$ cat config.mk
export PLATFORM = asap7
export DESIGN_NAME = dnn_batch_sequencer
export DESIGN_NICKNAME = d
export VERILOG_FILES = /design/src/rtl/dnn_batch_sequencer.sv
export SDC_FILE = /design/constraint.sdc
export NUM_CORES = 1
export LEC_CHECK = 0
export ABC_AREA = 0
export BUFFER_PORTS_ARGS = -buffer_cell BUFx2_ASAP7_75t_R
export CAP_MARGIN = 30
export CORE_ASPECT_RATIO = 0.9
export CORE_MARGIN = 2
export CORE_UTILIZATION = 42
export CORNER = TC
export DETAILED_ROUTE_END_ITERATION = 8
export PLACE_DENSITY_LB_ADDON = 0.25
export SLEW_MARGIN = 10
export SYNTH_ARGS = -nofsm -noshare
export SYNTH_HDL_FRONTEND = slang
export SYNTH_SLANG_ARGS = --single-unit
$ cat constraint.sdc
# times in ps, capacitances in fF
create_clock -name clk -period 270 [get_ports clk]
set_input_delay 54 -clock clk [delete_from_list [all_inputs] [get_ports clk]]
set_output_delay 54 -clock clk [all_outputs]
set_load 1 [all_outputs]
$ cat src/rtl/dnn_batch_sequencer.sv
// -----------------------------------------------------------------------------
// dnn_batch_sequencer
//
// Batch driver and accuracy checker for the dnn classifier core. It reads
// NUM_SAMPLES feature vectors from a synchronous sample memory, streams each
// one to the dnn, waits for the class result and compares it with the truth
// label stored directly after the vector.
//
// Optional feature: define DNN_SEQ_TIMEOUT_EN to enable a result watchdog.
// Without it the sequencer waits indefinitely and timeout_err is tied to 0.
//
// Ports:
//   clk, rst      rising-edge clock, synchronous active-high reset
//   start         single-cycle pulse that begins a batch (ignored while busy)
//   busy          high from the cycle after start is accepted until done
//   done          one-cycle pulse when the batch completes
//   mem_addr      sample memory read address (linear from 0)
//   mem_rd_en     sample memory read strobe
//   mem_rdata     read data, valid exactly one cycle after mem_rd_en
//   x_data        feature word to the dnn (0 whenever x_valid is low)
//   x_valid       feature qualifier to the dnn
//   class_id      dnn result
//   class_valid   dnn result qualifier
//   correct_cnt   samples classified correctly
//   sample_cnt    samples completed
//   proto_err     sticky: class_valid seen outside WAIT_RES
//   timeout_err   sticky: watchdog expired (optional feature)
//   state_dbg     current FSM state, for debug and checkers
//
// Handshake: the feature stream has no back-pressure. A word is transferred
// on every cycle x_valid is high; a result is transferred on every cycle
// class_valid is high. Neither side can stall the other.
//
// Memory layout: sample s occupies words s*(NUM_FEATURES+1) onward, first
// NUM_FEATURES feature words and then one label word.
// -----------------------------------------------------------------------------
module dnn_batch_sequencer #(
  parameter int DATA_WIDTH     = 16,
  parameter int NUM_FEATURES   = 784,
  parameter int NUM_SAMPLES    = 16,
  parameter int NUM_CLASSES    = 10,
  parameter int GAP_CYCLES     = 2,
  parameter int TIMEOUT_CYCLES = 4096,
  localparam int AW = $clog2(NUM_SAMPLES * (NUM_FEATURES + 1)),
  localparam int CW = $clog2(NUM_CLASSES),
  localparam int SW = $clog2(NUM_SAMPLES + 1)
) (
  input  logic                  clk,
  input  logic                  rst,
  input  logic                  start,
  output logic                  busy,
  output logic                  done,
  output logic [AW-1:0]         mem_addr,
  output logic                  mem_rd_en,
  input  logic [DATA_WIDTH-1:0] mem_rdata,
  output logic [DATA_WIDTH-1:0] x_data,
  output logic                  x_valid,
  input  logic [CW-1:0]         class_id,
  input  logic                  class_valid,
  output logic [SW-1:0]         correct_cnt,
  output logic [SW-1:0]         sample_cnt,
  output logic                  proto_err,
  output logic                  timeout_err,
  output logic [2:0]            state_dbg
);

  localparam int FW = $clog2(NUM_FEATURES + 1);
  localparam int GW = (GAP_CYCLES > 0) ? $clog2(GAP_CYCLES + 1) : 1;

  localparam logic [FW-1:0] FEAT_LAST = FW'(NUM_FEATURES - 1);
  localparam logic [GW-1:0] GAP_LAST  = GW'((GAP_CYCLES > 0) ? GAP_CYCLES - 1 : 0);
  localparam logic [SW-1:0] SAMP_LAST = SW'(NUM_SAMPLES - 1);

  // LATCH is the cycle the label word arrives from memory.
  typedef enum logic [2:0] {
    S_IDLE   = 3'd0,
    S_STREAM = 3'd1,
    S_LABEL  = 3'd2,
    S_LATCH  = 3'd3,
    S_WAIT   = 3'd4,
    S_GAP    = 3'd5,
    S_DONE   = 3'd6
  } state_t;

  state_t          state_q, state_d;
  logic [AW-1:0]   addr_q;
  logic [FW-1:0]   feat_cnt_q;
  logic [GW-1:0]   gap_cnt_q;
  logic [CW-1:0]   label_q;
  logic            label_bad_q;
  logic            x_valid_q;
  logic [SW-1:0]   correct_cnt_q;
  logic [SW-1:0]   sample_cnt_q;
  logic            proto_err_q;
  logic            result_ev;
  logic            timeout_ev;

`ifdef DNN_SEQ_TIMEOUT_EN
  localparam int TW = $clog2(TIMEOUT_CYCLES + 1);
  localparam logic [TW-1:0] WD_LAST = TW'(TIMEOUT_CYCLES - 1);
  logic [TW-1:0]   wd_q;
  logic            timeout_err_q;
`endif

  // Next-state and combinational outputs.
  always_comb begin
    state_d    = state_q;
    mem_rd_en  = 1'b0;
    result_ev  = 1'b0;
    timeout_ev = 1'b0;
    case (state_q)
      S_IDLE: begin
        if (start) state_d = S_STREAM;
      end
      S_STREAM: begin
        mem_rd_en = 1'b1;
        if (feat_cnt_q == FEAT_LAST) state_d = S_LABEL;
      end
      S_LABEL: begin
        mem_rd_en = 1'b1;
        state_d   = S_LATCH;
      end
      S_LATCH: begin
        state_d = S_WAIT;
      end
      S_WAIT: begin
        // A real result on the expiry cycle wins over the watchdog.
        if (class_valid) begin
          result_ev = 1'b1;
        end
`ifdef DNN_SEQ_TIMEOUT_EN
        else if (wd_q == WD_LAST) begin
          result_ev  = 1'b1;
          timeout_ev = 1'b1;
        end
`endif
        if (result_ev) begin
          if (sample_cnt_q == SAMP_LAST) state_d = S_DONE;
          else if (GAP_CYCLES > 0)       state_d = S_GAP;
          else                           state_d = S_STREAM;
        end
      end
      S_GAP: begin
        if (gap_cnt_q == GAP_LAST) state_d = S_STREAM;
      end
      S_DONE: begin
        state_d = S_IDLE;
      end
      default: state_d = S_IDLE;
    endcase
  end

  always_ff @(posedge clk) begin
    if (rst) begin
      state_q       <= S_IDLE;
      addr_q        <= '0;
      feat_cnt_q    <= '0;
      gap_cnt_q     <= '0;
      label_q       <= '0;
      label_bad_q   <= 1'b0;
      x_valid_q     <= 1'b0;
      correct_cnt_q <= '0;
      sample_cnt_q  <= '0;
      proto_err_q   <= 1'b0;
`ifdef DNN_SEQ_TIMEOUT_EN
      wd_q          <= '0;
      timeout_err_q <= 1'b0;
`endif
    end else begin
      state_q <= state_d;

      // Feature reads become x_valid one cycle later, when the data returns.
      // The label read is not forwarded.
      x_valid_q <= (state_q == S_STREAM);

      if (mem_rd_en) addr_q <= addr_q + 1'b1;

      feat_cnt_q <= (state_q == S_STREAM && feat_cnt_q != FEAT_LAST) ?
                    feat_cnt_q + 1'b1 : '0;
      gap_cnt_q  <= (state_q == S_GAP && gap_cnt_q != GAP_LAST) ?
                    gap_cnt_q + 1'b1 : '0;
`ifdef DNN_SEQ_TIMEOUT_EN
      wd_q <= (state_q == S_WAIT && !result_ev) ? wd_q + 1'b1 : '0;
      if (timeout_ev) timeout_err_q <= 1'b1;
`endif

      if (state_q == S_LATCH) begin
        label_q     <= mem_rdata[CW-1:0];
        label_bad_q <= (mem_rdata >= DATA_WIDTH'(NUM_CLASSES));
      end

      if (result_ev) begin
        sample_cnt_q <= sample_cnt_q + 1'b1;
        if (!timeout_ev && !label_bad_q && class_id == label_q)
          correct_cnt_q <= correct_cnt_q + 1'b1;
      end

      // Batch start: clear results; later assignments below still win.
      if (state_q == S_IDLE && start) begin
        addr_q        <= '0;
        correct_cnt_q <= '0;
        sample_cnt_q  <= '0;
        proto_err_q   <= 1'b0;
`ifdef DNN_SEQ_TIMEOUT_EN
        timeout_err_q <= 1'b0;
`endif
      end

      if (class_valid && state_q != S_WAIT) proto_err_q <= 1'b1;
    end
  end

  assign busy        = (state_q != S_IDLE) && (state_q != S_DONE);
  assign done        = (state_q == S_DONE);
  assign mem_addr    = addr_q;
  assign x_valid     = x_valid_q;
  assign x_data      = x_valid_q ? mem_rdata : '0;
  assign correct_cnt = correct_cnt_q;
  assign sample_cnt  = sample_cnt_q;
  assign proto_err   = proto_err_q;
  assign state_dbg   = state_q;
`ifdef DNN_SEQ_TIMEOUT_EN
  assign timeout_err = timeout_err_q;
`else
  assign timeout_err = 1'b0;
`endif

endmodule

After elaboration in Yosys (flattened, before gate mapping)
Index checks and enable logic that the tools add are counted.

Output and inout port bits: 49. Bits in registers: 46. Input port bits: 24. Word-level logic and storage cells: 65.

$lt $le $gt $ge: 1. Add/sub/neg operators: 5. Bitwise gates (word level): 2. Equality and inequality tests: 18. Multiplexer cells: 13. Reductions and logical operators: 16.

Operator list (number): 3-bit one-hot mux with 6 select lines (1); 16-bit by 4-bit greater-or-equal comparator with 1-bit output, second input constant (1); 16-bit two-way mux (1); 14-bit by 1-bit adder with 14-bit output, second input constant (1); 3-bit two-way mux (4); 10-bit by 1-bit adder with 10-bit output, second input constant (1); 5-bit by 1-bit adder with 5-bit output, second input constant (2); 10-bit == test, second input constant (1); 10-bit != test, second input constant (1); 3-bit == test, second input constant (3); 2-bit != test, second input constant (4); 2-bit OR reduction (4); 3-bit by 2-bit == test with 1-bit output, second input constant (2); 1-bit logical AND (6); 1-bit two-way mux (6); 3-bit != test, second input constant (2); 5-bit by 4-bit == test with 1-bit output, second input constant (1); 4-bit == test (1); 4-bit AND reduction (1); 3-bit by 1-bit == test with 1-bit output, second input constant (1); 3-bit zero test (1); 3-bit nonzero test (1); 2-bit by 1-bit adder with 2-bit output, second input constant (1); 2-bit by 1-bit == test with 1-bit output, second input constant (1); other kinds (6) (7).

Longest topological paths before layout
Word-level depth: 4. Gate-level depth with buffers: 7. Gate-level depth less buffers: 5.

Worst setup path after synthesis
No wires, ideal clock.

Kind: reg2reg. Start point: register state_q[1], in the netlist state_dbg[1]. End point: register addr_q[11], in the netlist mem_addr[11]. Cell stages (with the launch flop): 7. Data arrival time: 256.3 ps. Buffers on the path: 1. Path slack: -6.4 ps. Data required time: 249.8 ps. Library setup time: 20.2 ps. Clock period less this slack: 276.4 ps. Cells stage by stage: DFFHQNx1 -> BUFx6f -> XNOR2x1 -> OR5x1 -> OR5x1 -> OAI21x1 -> AND3x2.

Word-level cells in the longest chain between the ends: 3. Elaborated cells on any way between the ends: 7. Those cells by class: eq/ne: 2; mux: 1; reduce/logical: 4.

Ends and longest elaborated chain: from (decl) (line 85) `state_t state_q, state_d;`; from (signal assigned) (line 170) `state_q <= state_d;`; 3-bit by 1-bit == test with 1-bit output (tied with other cells) (line 111) `case (state_q)`; 2-bit OR reduction (no source line) / 1-bit logical AND (equally long branches); 1-bit two-way mux / 2-bit OR reduction (equally long branches); to (signal assigned) (line 176) `if (mem_rd_en) addr_q <= addr_q + 1'b1;`; to (decl) (line 86) `logic [AW-1:0] addr_q;`.

Several ways; a longest one is shown, not always the timed one. A chain may end at the register's enable or synchronous reset.

Worst setup path in the final report
Start point: register state_q[1], in the netlist state_dbg[1]. End point: register correct_cnt_q[3], in the netlist correct_cnt[3].

Word-level cells in the longest chain between the ends: 3. Elaborated cells on any way between the ends: 6. Those cells by class: eq/ne: 1; mux: 1; reduce/logical: 4.

Ends and longest elaborated chain: 3-bit == test / 3-bit zero test (equally long branches) (line 111, 199); 1-bit two-way mux / 1-bit logical AND (equally long branches) (line 111, 199); 2-bit AND reduction (no source line) / 2-bit OR reduction (equally long branches); to (signal assigned) (line 195) `correct_cnt_q <= correct_cnt_q + 1'b1;`; to (decl) (line 92) `logic [SW-1:0] correct_cnt_q;`.

Several ways; a longest one is shown, not always the timed one.

==> results.toml <==
[sta]
rsz0062_at_grt = "true"
finalCritPeriodShare_pct = 104.4
tightest_slew_ps = 95.94
setup_violations = 6
skew_ps = 5.763
holdWs_ps = 9.307
finalHoldViolCount = 0
setup-tns-final_ps = -30.69
slew_headroom_pct = 70.02
worst_slack_ps = -11.91
fmax_mhz = 3547
period_minus_slack_ps = 281.9
report.final.slew_viol_count = 0

[placement]
io_buffers = 71
place_congestion = 0.5614
place_hpwl_um = 576.7
pre_cts_slack_ps = -2.265
dp_cells = 401
placed_cell_area_um2 = 40.91

[power]
p_total_uw = 404.5
p_clk_share_pct = 22.2
p_leak_nw = 44.46
swShare_pct = 27.89
p_sw_uw = 112.8
combPwrFrac_pct = 25.1
ir_drop_mv = 2.978
p_seq_share_pct = 52.7
intPower_uw = 291.6
p_per_area_mw_per_mm2 = 9378

[cts]
clkSinkCount = 46
cts_tree = "built"
cts-root-buf = "BUFx2"
cts.reportedPaths.clkPinSlew_ps = 43
cts_hold_buf = 0
clock_latency_ps = 57
h-tree-depth = 2
clk_path_buf_depth = 2
cts_buffers = 5

[setup_path]
worstSetupPathType = "flip-flop to flip-flop"
cp_data_arrival_time_ps = 327
worst-path-max-fanout = 4
cp_cell_sequence = "BUFx3 -> BUFx6f -> NAND2x2 -> OR4x1 -> OR5x1 -> XNOR2x2 -> AND2x2"
cp-start-kind = "flip-flop"
worst_path_max_delay_cell = "DFFHQNx1"
cp_slowest_stage_delay_ps = 63
cp-end-kind = "flip-flop"
reg2reg_slack_ps = -12
reg2regPathDepth = 7
regToRegStartpoint = "state_dbg[1]$_SDFFE_PP0P_"
crit_required_ps = 315
rr_endpoint = "correct_cnt[3]$_SDFFE_PP0P_"

[floorplan]
fp-row-count = 30
dieArea_um2 = 165.8
ios = 73
die_h_um = 12.42
core_area_um2 = 75.23
fp.dieW_um = 13.35
initial_core_util_pct = 43.93

[logic_synthesis]
synthDistinctLibCells = 31
synth_nets = 283
synth_most_common_cell = "DFFHQNx1"
syn_avg_cell_area_um2 = 0.1276
yosysSeqAreaShare_pct = 40.58
synth-async-reset-ratio_pct = 0
synth_area_leaders = "DFFHQNx1 41%, AND2x2 7.7%, AND3x1 6.6%, NAND2x1 5.6%, INVx1 4.4%"
syn_inst = 259
ys_ff_latch = 46
synth_top_area_share_pct = 40.58
synthFlopType = "DFFHQNx1"
synth_common_cells = "46 x DFFHQNx1, 33 x INVx1, 29 x AND2x2"
synthesis.area_um2 = 33.05
yosys_warnings = 1
yosysTopAreaCell = "DFFHQNx1"

[finish]
final_core_util_pct = 57.33
stdcell_area_um2 = 43.13
area_growth_pct = 30.48
antenna_cells = 0
nets = 385
drive_above_1_share_pct = 49.86
fin_cells = 421

[route]
num_vias = 2548
dr.first_iter.drc_count = 51
avgViaCountPerCell = 6.052
wire_per_inst_um = 1.691
drc = 0
wirelength_um = 712
ant_nets = 0
drt-pass1-iter-count = 2

[min_path]
min_to = "state_dbg[2]$_SDFFE_PP0P_"
worstHoldStart = "rst"
min_path_cells = 2
worstHoldPathType = "input pin to flip-flop"

[grt]
grt_pass1_wl_mm = 1.108
grt_pass1_vias = 2432
grt_overflow = 0
grt_max_degree = 19
groute.usage.overall_pct = 5.121

[outcome]
violations = "negative setup slack"
outcome = "finished, violations left"

[run]
drv_cap = 0
-- worst max path at each step --
| stage | from | to | slack (ps) | cells after the start |
|---|---|---|---|---|
| 4_1_cts | state_dbg[1]$_SDFFE_PP0P_ | correct_cnt[3]$_SDFFE_PP0P_ | -11 | 7 |
| 3_3_place_gp | class_id[3] | correct_cnt[3]$_SDFFE_PP0P_ | -0.8 | 6 |
| 3_5_place_dp | class_id[3] | correct_cnt[3]$_SDFFE_PP0P_ | -2 | 6 |
| 5_1_grt | state_dbg[1]$_SDFFE_PP0P_ | correct_cnt[3]$_SDFFE_PP0P_ | -18 | 7 |
| 6_report | state_dbg[1]$_SDFFE_PP0P_ | correct_cnt[3]$_SDFFE_PP0P_ | -12 | 7 |
| 2_1_floorplan | state_dbg[1]$_SDFFE_PP0P_ | mem_addr[11]$_SDFFE_PP0P_ | -6 | 6 |
-- logic make-up (layout without fill, tap and decap cells) --
family / after synthesis / after routing / synth area share, %
other: 1 / 1 / 0.1323
buffers and inverters: 45 / 147 / 7.499
DFF: 46 / 46 / 40.58
AOI/OAI and AO/OA: 30 / 30 / 10.67
xor gates and xnor gates: 14 / 14 / 6.925
and+or+nand+nor: 123 / 123 / 34.19
-- power by group through the flow --
stage	logic, mW	registers, mW	clock network, mW
final	0.101	0.213	0.0899
after global routing	0.107	0.214	0.0974
after CTS	0.0992	0.213	0.0916
after detailed placement	0.0848	0.223	0
after global placement	0.0844	0.223	0
after floorplan	0.0540	0.223	0
-- registers in the layout, indices dropped and copies added, names as in the netlist --
signal       count
proto_err        1
sample_cnt       5
gap_cnt_q        2
state_dbg        3
mem_addr        14
x_valid          1
label_q          4
label_bad_q      1
feat_cnt_q      10
correct_cnt      5
-- placed cells by master, fill, tap and decap left out, drive strengths merged --
cell type and n:
OR3 14, AO21 3, OA211 8, AOI211 3, OR5 5, OR2 4
XNOR2 9, OAI21 8, OA21 4, INV 36, AO32 1, DFFHQN 46
AND3 27, AND2 30, OR4 15, AND4 3, TIELO 1, AND5 1
AOI21 3, NAND2 21, XOR2 5, BUF 111, NOR2 3
-- area by class of cell --
| class | count | area, um^2 |
|---|---|---|
| Clock buffer | 6 | 0.4811 |
| Clock inverter | 1 | 0.07290 |
| Fill cell | 435 | 32.11 |
| Inverter | 35 | 1.648 |
| Multi-Input combinational cell | 167 | 17.36 |
| Sequential cell | 46 | 13.41 |
| Tap cell | 60 | 1.750 |
| Tie cell | 1 | 0.04374 |
| Timing Repair Buffer | 105 | 8.354 |
-- critical path: cells and delay by family, from the launching register on --
family                 cells  cell delay, ps
AND/OR/NAND/NOR            4             125
flip-flops                 1              63
XOR/XNOR                   1              35
buffers and inverters      2              47
-- per-layer routing --
layer  vias to the layer above  wire, um  track usage, %
M7                           -         0               0
M6                           0         0               0
M5                           0        58           2.395
M4                          59        50           1.996
M3                         122       336           10.30
M2                        1303       267           10.28
M1                        1064         -               -
-- repair_timing --
item | CTS | global route
setup buffers | 9 | 4
pin swaps | 8 | 9
resized for setup | 13 | 3
setup endpoints to repair | 10 | 15
Power figures use the tool's default switching activity.
